**src/rtl/aurora_64b66b_rst_seq.sv**
```systemverilog
// aurora_64b66b_rst_seq
// Reset/bring-up sequencer for one or more Aurora 64B66B cores, running on
// the free-running init clock. Each channel has its own FSM, counter and
// channel_up synchroniser, and channels never interact.
//
// Ports
//   INIT_CLK_i  in   free-running init clock
//   RESET       in   asynchronous active-high reset for every flop
//   channel_up  in   per-core channel_up from the user_clk domain
//   retrain     in   single-cycle request to restart channel i
//   pma_init    out  PMA init to core i
//   reset_pb    out  system reset to core i
//   link_up     out  channel i is in UP
//   failed      out  channel i is in FAILED
//   retry_cnt   out  consecutive timeout count, channel i at [i*RW +: RW]
//
// state   | meaning
// DELAY   | pma_init and reset_pb high, waiting PMA_INIT_DELAY cycles
// PULSE   | pma_init and reset_pb high, PMA_PULSE_CYCLES more cycles
// HOLD    | pma_init low, reset_pb high for RESET_PB_HOLD cycles
// WAIT_UP | both released, waiting up to CHUP_TIMEOUT for channel_up
// UP      | link up; loss of channel_up restarts the sequence
// FAILED  | retries exhausted, core held in reset until retrain/RESET
module aurora_64b66b_rst_seq #(
  parameter int NUM_CHANNELS     = 1,
  parameter int PMA_INIT_DELAY   = 128,
  parameter int PMA_PULSE_CYCLES = 16777215,
  parameter int RESET_PB_HOLD    = 64,
  parameter int CHUP_TIMEOUT     = 67108864,
  parameter int MAX_RETRIES      = 3,
  parameter int SYNC_STAGES      = 2,
  localparam int RW = $clog2(MAX_RETRIES + 1)
) (
  input  logic                       INIT_CLK_i,
  input  logic                       RESET,
  input  logic [NUM_CHANNELS-1:0]    channel_up,
  input  logic [NUM_CHANNELS-1:0]    retrain,
  output logic [NUM_CHANNELS-1:0]    pma_init,
  output logic [NUM_CHANNELS-1:0]    reset_pb,
  output logic [NUM_CHANNELS-1:0]    link_up,
  output logic [NUM_CHANNELS-1:0]    failed,
  output logic [NUM_CHANNELS*RW-1:0] retry_cnt
);

  function automatic int max_of(input int a, input int b);
    return (a > b) ? a : b;
  endfunction

  localparam int MAXC = max_of(max_of(PMA_INIT_DELAY, PMA_PULSE_CYCLES),
                               max_of(RESET_PB_HOLD, CHUP_TIMEOUT));
  localparam int CW = $clog2(MAXC) + 1;

  // Terminal counts: a phase of N cycles ends on the edge where cnt == N-1.
  localparam logic [CW-1:0] D_LAST = CW'(PMA_INIT_DELAY - 1);
  localparam logic [CW-1:0] P_LAST = CW'(PMA_PULSE_CYCLES - 1);
  localparam logic [CW-1:0] H_LAST = CW'(RESET_PB_HOLD - 1);
  localparam logic [CW-1:0] T_LAST = CW'(CHUP_TIMEOUT - 1);
  localparam logic [RW-1:0] R_MAX  = RW'(MAX_RETRIES);

  localparam logic [2:0] S_DELAY   = 3'd0;
  localparam logic [2:0] S_PULSE   = 3'd1;
  localparam logic [2:0] S_HOLD    = 3'd2;
  localparam logic [2:0] S_WAIT_UP = 3'd3;
  localparam logic [2:0] S_UP      = 3'd4;
  localparam logic [2:0] S_FAILED  = 3'd5;

  for (genvar i = 0; i < NUM_CHANNELS; i++) begin : g_ch
    logic [SYNC_STAGES-1:0] sync;
    logic                   chup_s;
    logic [2:0]             state;
    logic [CW-1:0]          cnt;
    logic [RW-1:0]          rcnt;
    logic [RW-1:0]          rnext;

    always_ff @(posedge INIT_CLK_i or posedge RESET) begin
      if (RESET) sync <= '0;
      else       sync <= {sync[SYNC_STAGES-2:0], channel_up[i]};
    end

    assign chup_s = sync[SYNC_STAGES-1];
    assign rnext  = rcnt + RW'(1);

    always_ff @(posedge INIT_CLK_i or posedge RESET) begin
      if (RESET) begin
        state <= S_DELAY;
        cnt   <= '0;
        rcnt  <= '0;
      end else if (retrain[i]) begin
        // Retrain out of FAILED starts a fresh retry budget.
        state <= S_DELAY;
        cnt   <= '0;
        if (state == S_FAILED) rcnt <= '0;
      end else begin
        case (state)
          S_DELAY: begin
            if (cnt == D_LAST) begin
              state <= S_PULSE;
              cnt   <= '0;
            end else cnt <= cnt + CW'(1);
          end
          S_PULSE: begin
            if (cnt == P_LAST) begin
              state <= S_HOLD;
              cnt   <= '0;
            end else cnt <= cnt + CW'(1);
          end
          S_HOLD: begin
            if (cnt == H_LAST) begin
              state <= S_WAIT_UP;
              cnt   <= '0;
            end else cnt <= cnt + CW'(1);
          end
          S_WAIT_UP: begin
            // channel_up wins over a timeout landing on the same cycle.
            if (chup_s) begin
              state <= S_UP;
              cnt   <= '0;
              rcnt  <= '0;
            end else if (cnt == T_LAST) begin
              state <= (rnext == R_MAX) ? S_FAILED : S_DELAY;
              cnt   <= '0;
              rcnt  <= rnext;
            end else cnt <= cnt + CW'(1);
          end
          S_UP: begin
            if (!chup_s) begin
              state <= S_DELAY;
              cnt   <= '0;
            end
          end
          S_FAILED: cnt <= '0;
          default: begin
            state <= S_DELAY;
            cnt   <= '0;
          end
        endcase
      end
    end

    assign pma_init[i] = (state == S_DELAY) || (state == S_PULSE);
    assign reset_pb[i] = (state == S_DELAY) || (state == S_PULSE) ||
                         (state == S_HOLD)  || (state == S_FAILED);
    assign link_up[i]  = (state == S_UP);
    assign failed[i]   = (state == S_FAILED);
    assign retry_cnt[i*RW +: RW] = rcnt;
  end

endmodule

```
**config.mk**
```make
export PLATFORM = ihp-sg13g2
export DESIGN_NAME = aurora_64b66b_rst_seq
export DESIGN_NICKNAME = d
export VERILOG_FILES = /design/src/rtl/aurora_64b66b_rst_seq.sv
export SDC_FILE = /design/constraint.sdc
export NUM_CORES = 1
export LEC_CHECK = 0
export BUFFER_PORTS_ARGS = -buffer_cell sg13g2_buf_4
export CORE_UTILIZATION = 40
export DETAILED_ROUTE_END_ITERATION = 10
export PLACE_DENSITY = 0.6
export SYNTH_ARGS = -nofsm -noshare
export SYNTH_HDL_FRONTEND = slang
export SYNTH_SLANG_ARGS = --single-unit
```
**constraint.sdc**
```tcl
create_clock -name INIT_CLK_i -period 1.8 [get_ports INIT_CLK_i]
set_input_delay 0 -clock INIT_CLK_i [delete_from_list [all_inputs] [get_ports INIT_CLK_i]]
set_output_delay 0 -clock INIT_CLK_i [all_outputs]
set_load 0.02 [all_outputs]
```
---- Word level (Yosys, flattened, before mapping) ----
Cells that the tools add are included.
storage, ports and cells
  output and inout bits ................... 6
  bits in registers ....................... 34
  input port bits ......................... 4
  word-level logic and storage cells ...... 53
operators by class
  mux-type cells .......................... 22
  reduce and logical (&&, ||, !) cells .... 8
  add/sub/neg operators ................... 2
  equality and inequality tests ........... 17
operator list
  cell                   count
  $mux 27                7
  $pmux 27 s5            1
  $add 27x1->27 const B  1
  $eq 27x24->1 const B   1
  $eq 27x26->1 const B   1
  $eq 27x6->1 const B    1
  $eq 27x7->1 const B    1
  $mux 3                 8
  $pmux 3 s6             1
  $ne 3x3->1 const B     4
  $mux 2                 5
  $eq 3x2->1 const B     2
  $eq 3x3->1 const B     2
  $reduce_and 6->1       1
  $ne 4x4->1 const B     1
  $eq 3x1->1 const B     1
  $logic_not 3->1        1
  $logic_or 1x1->1       3
  $reduce_and 3->1       1
  $reduce_bool 3->1      1
  $add 2x1->2 const B    1
  $eq 2x2->1 const B     1
  $ne 2x1->1 const B     1
  $ne 2x2->1 const B     1
  $reduce_bool 2->1      1

---- Longest topological paths before layout ----
Gate-level depths: netlist (run 1).
  depth after elaboration ................. 7
  mapped depth ............................ 8
  gate-level depth less buffers ........... 6

---- Least setup slack after synthesis (run 1) ----
Ideal clock, no wire load.
  path type ............................... reg2reg
  from .................................... reg g_ch[0].cnt[8]
  to ...................................... reg g_ch[0].cnt[20]
  required time ........................... 1.681 ns
  buffers on the path ..................... 1
  cell stages (with the launch flop) ...... 8
  library setup time ...................... 0.119 ns
  setup slack ............................. 0.523 ns
  arrival time ............................ 1.158 ns
  clock period less this slack ............ 1.277 ns
  cells stage by stage .................... dfrbpq_1 > and4_1 > nand2_1 > or4_1 > a21oi_2 > buf_2 > o21ai_1 > a21o_1
on the way
  longest elaborated chain between the ends .. 5
ends and longest elaborated chain
  element                                               RTL line  RTL
  start: declaration                                    71        logic [CW-1:0] cnt;
  start signal: assignment                              99        end else cnt <= cnt + CW'(1);
  start signal: assignment                              105       end else cnt <= cnt + CW'(1);
  start signal: assignment                              111       end else cnt <= cnt + CW'(1);
  $add 27x1->27 / $eq 27x26->1 (equally long branches)  -
  $mux 27                                               119       end else if (cnt == T_LAST) begin
  $mux 27                                               115       if (chup_s) begin
  $pmux 27 s5 *                                         94        case (state)
  $mux 27 *                                             88        end else if (retrain[i]) begin
Every way passes the cells marked *; elsewhere a longest branch is shown, timed or not.
A chain may end at the register's enable or synchronous reset.

---- Worst setup path in the final report (run 1) ----
  from .................................... reg g_ch[0].cnt[15]
  to ...................................... reg g_ch[0].cnt[8]
on the way
  longest elaborated chain between the ends .. 5
ends and longest elaborated chain
  element        RTL line
  $eq 27x26->1   119
  $mux 27        119
  $mux 27        115
  $pmux 27 s5 *  94
  $mux 27 *      88
Marked as above.

==> results.sh, run 1 <==
export IMPL_fin_setup_tns_ps=0
export IMPL_period_share_pct=88.2
export IMPL_relSlewSlack_pct=86.4
export IMPL_root_buffer="buf_4"
export IMPL_ir_worst_vdd_mv=3.00
export IMPL_finalHoldViolations=0
export IMPL_synth_seq_cells=34
export IMPL_h_tree_depth=3
export IMPL_clkLatencyLatePin_ps=230
export IMPL_port_buffers=9
export IMPL_postCtsSetupBuffers=0
export IMPL_cp_max_fo=8
export IMPL_final_min_clock_period_ps=1590
export IMPL_gp_congestion=0.461
export IMPL_drv_fanout=0
export IMPL_endpoint_kind="flip-flop"
export IMPL_synthCells=274
export IMPL_grt_usage_pct=5.94
export IMPL_first_global_vias=2006
export IMPL_synth_nets=278
export IMPL_routed_wl_mm=7.18
export IMPL_numCtsBuffers=9
export IMPL_drc=0
export IMPL_tightest_slew_ps=342
export IMPL_io_pins=10
export IMPL_dieArea_um2=18200
export IMPL_avgSynthCellArea_um2=14.6
export IMPL_synth_area_um2=4000
export IMPL_ant_nets=0
export IMPL_drive_gt1_share_pct=8.44
export IMPL_p_total_uw=1550
export IMPL_clkSinkCount=34
export IMPL_rsz0062_at_grt="false"
export IMPL_clockBufferDepth=2
export IMPL_overflow=0
export IMPL_yosys_warnings=1
export IMPL_timing_fmax_mhz=630
export IMPL_yosysUniqueCellTypes=30
export IMPL_final_cell_area_um2=4380
export IMPL_die_x_um=135
export IMPL_final_nets=308
export IMPL_skew_ps=9.44
export IMPL_first_iter_violations=189
export IMPL_cts_tree="done"
export IMPL_arrival_ps=1700
export IMPL_vias_per_cell=6.78
export IMPL_power_density_nw_per_um2=354
export IMPL_rows=26
export IMPL_wire_per_inst_um=23.3
export IMPL_area_delta_synth_final_pct=9.47
export IMPL_status="completed"
export IMPL_hold_class="input port to asynchronous set/reset pin"
export IMPL_tap_cells=0
export IMPL_start_util_pct=41.0
export IMPL_drv_cap=0
export IMPL_ys_seq_area_share_pct=41.6
export IMPL_dp_hpwl_mm=5.49
export IMPL_cp_required_ps=1910
export IMPL_grt_pass1_wl_mm=12.1
export IMPL_leakage_uw=0.352
export IMPL_vias=2088
export IMPL_antenna_found_initial=0
export IMPL_path_class="flip-flop to flip-flop"
export IMPL_grt_max_degree=9
export IMPL_cp_start_kind="flip-flop"
export IMPL_die_h_um=135
export IMPL_firstDrtPassIters=4
export IMPL_synthFlopType="dfrbpq_1"
export IMPL_clk_pin_slew_ps=50
export IMPL_finalSetupViolations=0
export IMPL_place_area_um2=4190
export IMPL_num_antenna_cells=0
export IMPL_slew_viol_final=0
export IMPL_core_area_um2=9770
## what timing repair did
item                                   4_1_cts  5_1_grt
resized for setup                            0        0
endpoints found under the hold margin        2        0
hold buffers                                 2        0
## layout by cell type, fill, tap and decap left out, types with 4 or more instances in the layout
master    Yosys  layout
dfrbpq_1     34      34
o21ai_1      30      30
nand2_1      28      28
nor3_1       20      20
a21o_1       19      19
buf_1         3      19
buf_4         1      18
nor2_1       17      17
nor4_1       15      15
inv_1         8      14
and2_1       13      13
a21oi_1      12      12
and3_1        8       8
nand3_1       8       8
nand2b_1      7       7
nor2b_1       7       7
nand4_1       7       7
and4_1        5       5
nand3b_1      5       5
or2_1         4       4
## Yosys cell counts, types with 2 or more instances
master     n  share of area [%]
or3_1      2               0.63
dfrbpq_1  34                 42
and2_1    13                2.9
xor2_1     2               0.72
nand2b_1   7                1.6
buf_1      3               0.54
o21ai_1   30                6.8
or2_1      4               0.91
a21oi_1   12                2.7
and3_1     8                2.5
nand4_1    7                1.9
and4_1     5                1.8
or4_1      2               0.72
nand3b_1   5                1.6
nor3_1    20                4.5
nor4_2     2                1.1
nor2b_1    7                1.6
inv_1      8                1.1
nor4_1    15                4.1
nand2_1   28                5.1
buf_2      9                2.0
nor2_1    17                3.1
nand2_2    2               0.54
nand3_1    8                1.8
a21o_1    19                6.0
## worst paths after layout
check / start / end / slack [ps] / cells after the start
setup / recovery: g_ch[0].cnt[15] / g_ch[0].cnt[8] / 210 / 8
hold / removal: RESET / g_ch[0].cnt[26] / 130 / 2
setup reg to reg: g_ch[0].cnt[15] / g_ch[0].cnt[8] / 210 / 8
hold reg to reg: g_ch[0].sync[0] / g_ch[0].sync[1] / 200 / 0
max in group asynchronous: RESET / g_ch[0].cnt[16] / 1200 / 4
min in group INIT_CLK_i: g_ch[0].sync[0] / g_ch[0].sync[1] / 200 / 0
## cells by family after synthesis
family | Yosys count | share of synthesized area (%)
and+or+nand+nor | 152 | 36.4
AOI/OAI and AO/OA | 63 | 16.2
DFF | 34 | 41.6
buffers and inverters | 22 | 4.62
xor gates and xnor gates | 2 | 0.725
muxes | 1 | 0.453
## metal layers
| layer | up-vias | GRT usage (%) | part of all wire, % | routed length, um |
|---|---|---|---|---|
| Metal1 | 1074 | - | - | - |
| Metal2 | 948 | 15.4 | 54 | 3870 |
| Metal3 | 66 | 9.09 | 42 | 3040 |
| Metal4 | 0 | 0 | 3.7 | 268 |
| Metal5 | - | 0 | 0 | 0 |
## through the flow
stage / hold WS (ps) / setup WS, ps / util (%) / std cells
floorplan: 32.2 / 523 / - / 274
global placement: 92.1 / 291 / 42.9 / 291
detailed placement: 92.4 / 260 / 42.9 / 291
CTS: 145 / 231 / 44.9 / 308
global route: 147 / 95.7 / 44.9 / 308
finish: 132 / 212 / 44.9 / 308
## worst max-delay path, stage by stage (launching register included)
cell and delay [ps]:
dfrbpq_1 240, and4_1 220, nand2_1 120, or4_1 270
a21oi_2 170, buf_2 160, buf_8 100, o21ai_1 70
a21o_1 120
## sequential cells by signal (all words and copies together), names as in the netlist
register,flops
g_ch.sync,2
g_ch.state,3
g_ch.cnt,27
retry_cnt,2
## final cells by class
type | instances | area (um2)
Clock buffer | 9 | 131
Clock inverter | 6 | 32.7
Sequential cell | 34 | 1670
Timing Repair Buffer | 33 | 357
Inverter | 8 | 43.5
Multi-Input combinational cell | 218 | 2150
Fill cell | 601 | 5380
## where the power goes
part	internal, uW	switching [uW]
logic	42.2	44.3
clock network	193	195
registers	1050	21.0
Power figures use the tool's default switching activity.
==> run 2: changes to the inputs <==
--- a/config.mk
+++ b/config.mk
@@ -6,9 +6,9 @@
 export NUM_CORES = 1
 export LEC_CHECK = 0
 export BUFFER_PORTS_ARGS = -buffer_cell sg13g2_buf_4
-export CORE_UTILIZATION = 40
+export CORE_UTILIZATION = 60
 export DETAILED_ROUTE_END_ITERATION = 10
-export PLACE_DENSITY = 0.6
+export PLACE_DENSITY = 0.83
 export SYNTH_ARGS = -nofsm -noshare
 export SYNTH_HDL_FRONTEND = slang
 export SYNTH_SLANG_ARGS = --single-unit
==> run 2 against run 1 <==
Net effect:
- die area shrank 25%
- register-to-register slack better by 50 ps
- critical path depth shrank 1
- first-iteration DRC count rose by 22%
- via count is 3.5% higher
- non-clock buffer count up 3
- total power shrank 0.53%
- wire length is 1.6% higher
==> results.sh, run 2 (synthesis results as in run 1) <==
export IMPL_status="completed"
export IMPL_gp_congestion=0.474
export IMPL_grt_max_degree=9
export IMPL_finalSetupViolations=0
export IMPL_first_iter_violations=230
export IMPL_final_common_cell="dfrbpq_1"
export IMPL_die_x_um=117
export IMPL_dieArea_um2=13600
export IMPL_cp_max_fo=8
export IMPL_reg2reg_from="g_ch[0].cnt[9]"
export IMPL_power_density_nw_per_um2=353
export IMPL_leakage_uw=0.151
export IMPL_final_cell_mix="34 x dfrbpq_1, 30 x o21ai_1, 28 x nand2_1, 25 x buf_1, 20 x nor3_1"
export IMPL_period_share_pct=85.5
export IMPL_postCtsSetupBuffers=0
export IMPL_clockBufferDepth=2
export IMPL_drc=0
export IMPL_drive_gt1_share_pct=7.40
export IMPL_drv_cap=0
export IMPL_cp_start_kind="flip-flop"
export IMPL_clkLatencyLatePin_ps=230
export IMPL_ir_worst_vdd_mv=2.84
export IMPL_vias_per_cell=6.95
export IMPL_drv_fanout=0
export IMPL_netSwitchingFraction_pct=16.6
export IMPL_grt_pass1_wl_mm=11.9
export IMPL_clock_power_share_pct=24.8
export IMPL_die_h_um=117
export IMPL_grt_usage_pct=7.73
export IMPL_hold_class="input port to asynchronous set/reset pin"
export IMPL_combPwrFrac_pct=5.5
export IMPL_relSlewSlack_pct=85.7
export IMPL_path_cells="and4_1, nand2_1, or4_1, a21oi_2, buf_1, o21ai_1, a21o_1"
export IMPL_top_regs="g_ch.cnt x27, g_ch.state x3"
export IMPL_cp_slowest_cell="or4_1"
export IMPL_ant_nets=0
export IMPL_start_util_pct=62.2
export IMPL_clk_pin_slew_ps=40
export IMPL_vias=2162
export IMPL_area_delta_synth_final_pct=9.15
export IMPL_slew_viol_final=0
export IMPL_final_cells=311
export IMPL_firstDrtPassIters=4
export IMPL_core_area_um2=6440
export IMPL_rows=21
export IMPL_seq_power_share_pct=69.8
export IMPL_clkSinkCount=34
export IMPL_endpoint_kind="flip-flop"
export IMPL_wire_per_inst_um=23.5
export IMPL_final_min_clock_period_ps=1540
export IMPL_overflow=0
export IMPL_crit_buf_inv=1
export IMPL_root_buffer="buf_4"
export IMPL_rsz0062_at_grt="false"
export IMPL_p_sw_uw=255
export IMPL_finalHoldViolations=0
export IMPL_io_pins=10
export IMPL_fin_setup_tns_ps=0
export IMPL_final_nets=311
export IMPL_dp_hpwl_mm=5.39
export IMPL_crit_family="simple AND/OR/NAND/NOR gates"
export IMPL_num_antenna_cells=0
export IMPL_tightest_slew_ps=359
export IMPL_dp_cells=294
export IMPL_numCtsBuffers=9
export IMPL_fill_cells=313
export IMPL_tap_cells=0
export IMPL_timing_fmax_mhz=650
export IMPL_top_register="g_ch.cnt"
export IMPL_cp_required_ps=1920
export IMPL_antenna_found_initial=0
export IMPL_cp_slowest_stage_delay_ps=280
export IMPL_skew_ps=5.13
export IMPL_routed_wl_mm=7.30
export IMPL_fin_util_pct=67.9
export IMPL_arrival_ps=1660
export IMPL_first_global_vias=1961
export IMPL_path_class="flip-flop to flip-flop"
export IMPL_ctsResizeCount=0
export IMPL_startpoint="g_ch[0].cnt[9]"
export IMPL_h_tree_depth=3
export IMPL_hold_buffers=2
export IMPL_largest_reg_flops=27
export IMPL_cts_tree="done"
export IMPL_internal_power_uw=1290
export IMPL_port_buffers=9
==> run 2: final timing paths <==
kind | to | slack, ps | cells past startpoint
worst max register to register | g_ch[0].cnt[8] | 260 | 7
worst min register to register | g_ch[0].sync[1] | 200 | 0
worst min-delay path | g_ch[0].cnt[0] | 40 | 2
worst max-delay path | g_ch[0].cnt[8] | 260 | 7
min in group INIT_CLK_i | g_ch[0].sync[1] | 200 | 0
max in group asynchronous | g_ch[0].cnt[11] | 1250 | 4
==> run 2: through the flow <==
| stage | cell area (um2) | total power, uW | setup slack, ps | hold WS (ps) |
|---|---|---|---|---|
| 6_report | 4370 | 1540 | 261 | 37.8 |
| 5_1_grt | 4370 | 1590 | 155 | 28.6 |
| 4_1_cts | 4370 | 1550 | 292 | 31.1 |
| 3_5_place_dp | 4170 | 1170 | 300 | 97.2 |
| 3_3_place_gp | 4170 | 1170 | 355 | 91.8 |
| 2_1_floorplan | 4000 | 1150 | 523 | 32.2 |
==> run 2: layer usage <==
| metal | routed length, um | vias to the layer above | GRT usage [%] |
|---|---|---|---|
| Metal4 | 325 | 2 | 0 |
| Metal2 | 3740 | 999 | 20.5 |
| Metal1 | - | 1083 | - |
| Metal3 | 3220 | 78 | 11.6 |
| Metal5 | 5 | - | 0 |
==> run 2: final cells by class <==
| class | count | area [um2] | area share, % |
|---|---|---|---|
| clock buffer | 9 | 131 | 2.99 |
| clock inverter | 6 | 32.7 | 0.747 |
| inverter | 8 | 43.5 | 0.996 |
| multi-input combinational | 218 | 2150 | 49.3 |
| sequential | 34 | 1670 | 38.1 |
| timing repair buffer | 36 | 345 | 7.89 |
==> run 2: power by group through the flow <==
stage,Clock [uW],Combinational [uW],Sequential [uW]
2_1_floorplan,0,62.6,1080
3_3_place_gp,0,78.9,1090
3_5_place_dp,0,80.7,1090
4_1_cts,388,83.9,1070
5_1_grt,421,94.5,1080
6_report,382,84.3,1080
==> run 3: changes to the inputs <==
--- a/config.mk
+++ b/config.mk
@@ -6,6 +6,7 @@
 export NUM_CORES = 1
 export LEC_CHECK = 0
 export BUFFER_PORTS_ARGS = -buffer_cell sg13g2_buf_4
+export CORE_MARGIN = 22
 export CORE_UTILIZATION = 60
 export DETAILED_ROUTE_END_ITERATION = 10
 export PLACE_DENSITY = 0.83
==> run 3 against run 2 <==
Net effect:
- total power is 0.46% lower
- critical path depth rose by 1
- die area grew 16%
- non-clock buffer count decreased by 4
- clock skew fell by 2.2 ps
- sequential share of layout area rose by 0.30 points
- hold slack gained 64 ps
- final area decreased by 0.79%
- maximum frequency fell by 3.9%
- largest cell class unchanged
==> results.sh, run 3 (synthesis results as in run 1) <==
export IMPL_status="completed"
export IMPL_rows=21
export IMPL_clkLatencyLatePin_ps=220
export IMPL_rsz0062_at_grt="false"
export IMPL_die_h_um=126
export IMPL_overflow=0
export IMPL_die_x_um=126
export IMPL_grt_usage_pct=6.50
export IMPL_routed_wl_mm=7.02
export IMPL_vias_per_cell=6.80
export IMPL_final_nets=307
export IMPL_ir_worst_vdd_mv=2.75
export IMPL_firstDrtPassIters=4
export IMPL_drv_fanout=0
export IMPL_cts_tree="done"
export IMPL_p_total_uw=1530
export IMPL_h_tree_depth=3
export IMPL_dieArea_um2=15800
export IMPL_timing_fmax_mhz=624
export IMPL_period_share_pct=89.0
export IMPL_top_register="g_ch.cnt"
export IMPL_top_regs="g_ch.cnt x27, g_ch.state x3"
export IMPL_gp_congestion=0.463
export IMPL_endpoint_kind="flip-flop"
export IMPL_drc=0
export IMPL_fill_cells=334
export IMPL_final_cell_mix="34 x dfrbpq_1, 30 x o21ai_1, 28 x nand2_1, 20 x nor3_1, 20 x buf_1"
export IMPL_slew_viol_final=0
export IMPL_reg2reg_to="g_ch[0].cnt[18]"
export IMPL_final_common_cell="dfrbpq_1"
export IMPL_clkSinkCount=34
export IMPL_cp_required_ps=1910
export IMPL_drv_cap=0
export IMPL_start_util_pct=61.8
export IMPL_finalHoldViolations=0
export IMPL_fin_setup_tns_ps=0
export IMPL_clockBufferDepth=2
export IMPL_arrival_ps=1710
export IMPL_postCtsSetupBuffers=0
export IMPL_tightest_slew_ps=342
export IMPL_reg2reg_from="g_ch[0].cnt[9]"
export IMPL_skew_ps=2.93
export IMPL_leakage_uw=0.153
export IMPL_grt_max_degree=9
export IMPL_vias=2087
export IMPL_hold_class="input port to asynchronous set/reset pin"
export IMPL_antenna_found_initial=0
export IMPL_first_iter_violations=116
export IMPL_core_area_um2=6480
export IMPL_power_density_nw_per_um2=354
export IMPL_root_buffer="buf_4"
export IMPL_wire_per_inst_um=22.9
export IMPL_tap_cells=0
export IMPL_area_delta_synth_final_pct=8.29
export IMPL_relSlewSlack_pct=86.4
export IMPL_drive_gt1_share_pct=8.14
export IMPL_io_pins=10
export IMPL_numCtsBuffers=9
export IMPL_cp_max_fo=8
export IMPL_dp_hpwl_mm=5.28
export IMPL_path_class="flip-flop to flip-flop"
export IMPL_largest_reg_flops=27
export IMPL_reg2reg_depth=8
export IMPL_clk_pin_slew_ps=40
export IMPL_finalSetupViolations=0
export IMPL_num_antenna_cells=0
export IMPL_grt_pass1_wl_mm=11.7
export IMPL_cp_start_kind="flip-flop"
export IMPL_port_buffers=9
export IMPL_ant_nets=0
export IMPL_first_global_vias=1969
export IMPL_reg2reg_slack_ps=200
export IMPL_final_min_clock_period_ps=1600
## run 3: cell count changes in the layout (fill, tap and decap cells not counted)
cell,change
dlygate4sd3_1,-1
buf_2,+2
buf_1,-5
## run 3: worst max-delay path: stages (launching register included)
cell and delay (ps):
dfrbpq_1 250, and4_1 210, nand2_1 110, or4_1 280, a21oi_2 180, buf_2 160, buf_2 110, o21ai_1 70
a21o_1 120
## run 3: power breakdown
| part | internal, uW | total [uW] | switching, uW |
|---|---|---|---|
| clock | 193 | 377 | 184 |
| sequential | 1050 | 1080 | 21.6 |
| combinational | 37.7 | 81.6 | 43.9 |
## run 3: worst max path at each step
stage	start	endpoint	slack, ps	cells past startpoint
after floorplan	g_ch[0].cnt[8]	g_ch[0].cnt[20]	520	7
after global placement	g_ch[0].cnt[9]	g_ch[0].cnt[18]	290	8
after detailed placement	g_ch[0].cnt[9]	g_ch[0].cnt[19]	250	8
after CTS	g_ch[0].cnt[9]	g_ch[0].cnt[19]	220	8
after global routing	g_ch[0].cnt[9]	g_ch[0].cnt[1]	80	8
final	g_ch[0].cnt[9]	g_ch[0].cnt[18]	200	8
## run 3: repair_timing
action,CTS,global route
hold endpoints to repair,1,0
gates resized for setup,0,0
hold buffers,1,0
## run 3: stage by stage
stage | area (um2) | util, % | worst slack (ps) | instances | hold slack (ps)
5_1_grt | 4340 | 66.9 | 82.5 | 307 | 78.9
6_report | 4340 | 66.9 | 198 | 307 | 102
4_1_cts | 4340 | 66.9 | 217 | 307 | 91.5
3_3_place_gp | 4160 | 64.2 | 290 | 291 | 92.2
2_1_floorplan | 4000 | - | 523 | 274 | 32.2
3_5_place_dp | 4160 | 64.2 | 247 | 291 | 93.8
## run 3: cell type report
| type | count | area, um2 | area share (%) |
|---|---|---|---|
| multi-input cells | 218 | 2150 | 49.7 |
| flip-flops and latches | 34 | 1670 | 38.4 |
| repair buffers | 32 | 310 | 7.15 |
| clock buffers | 9 | 131 | 3.01 |
| inverters | 8 | 43.5 | 1.00 |
| clock inverters | 6 | 32.7 | 0.753 |
## run 3: layer usage
layer / wire, um / vias up / global-route usage [%]
Metal5: 6 / - / 0
Metal2: 3710 / 948 / 17.3
Metal1: - / 1071 / -
Metal3: 2920 / 66 / 9.55
Metal4: 383 / 2 / 0.240
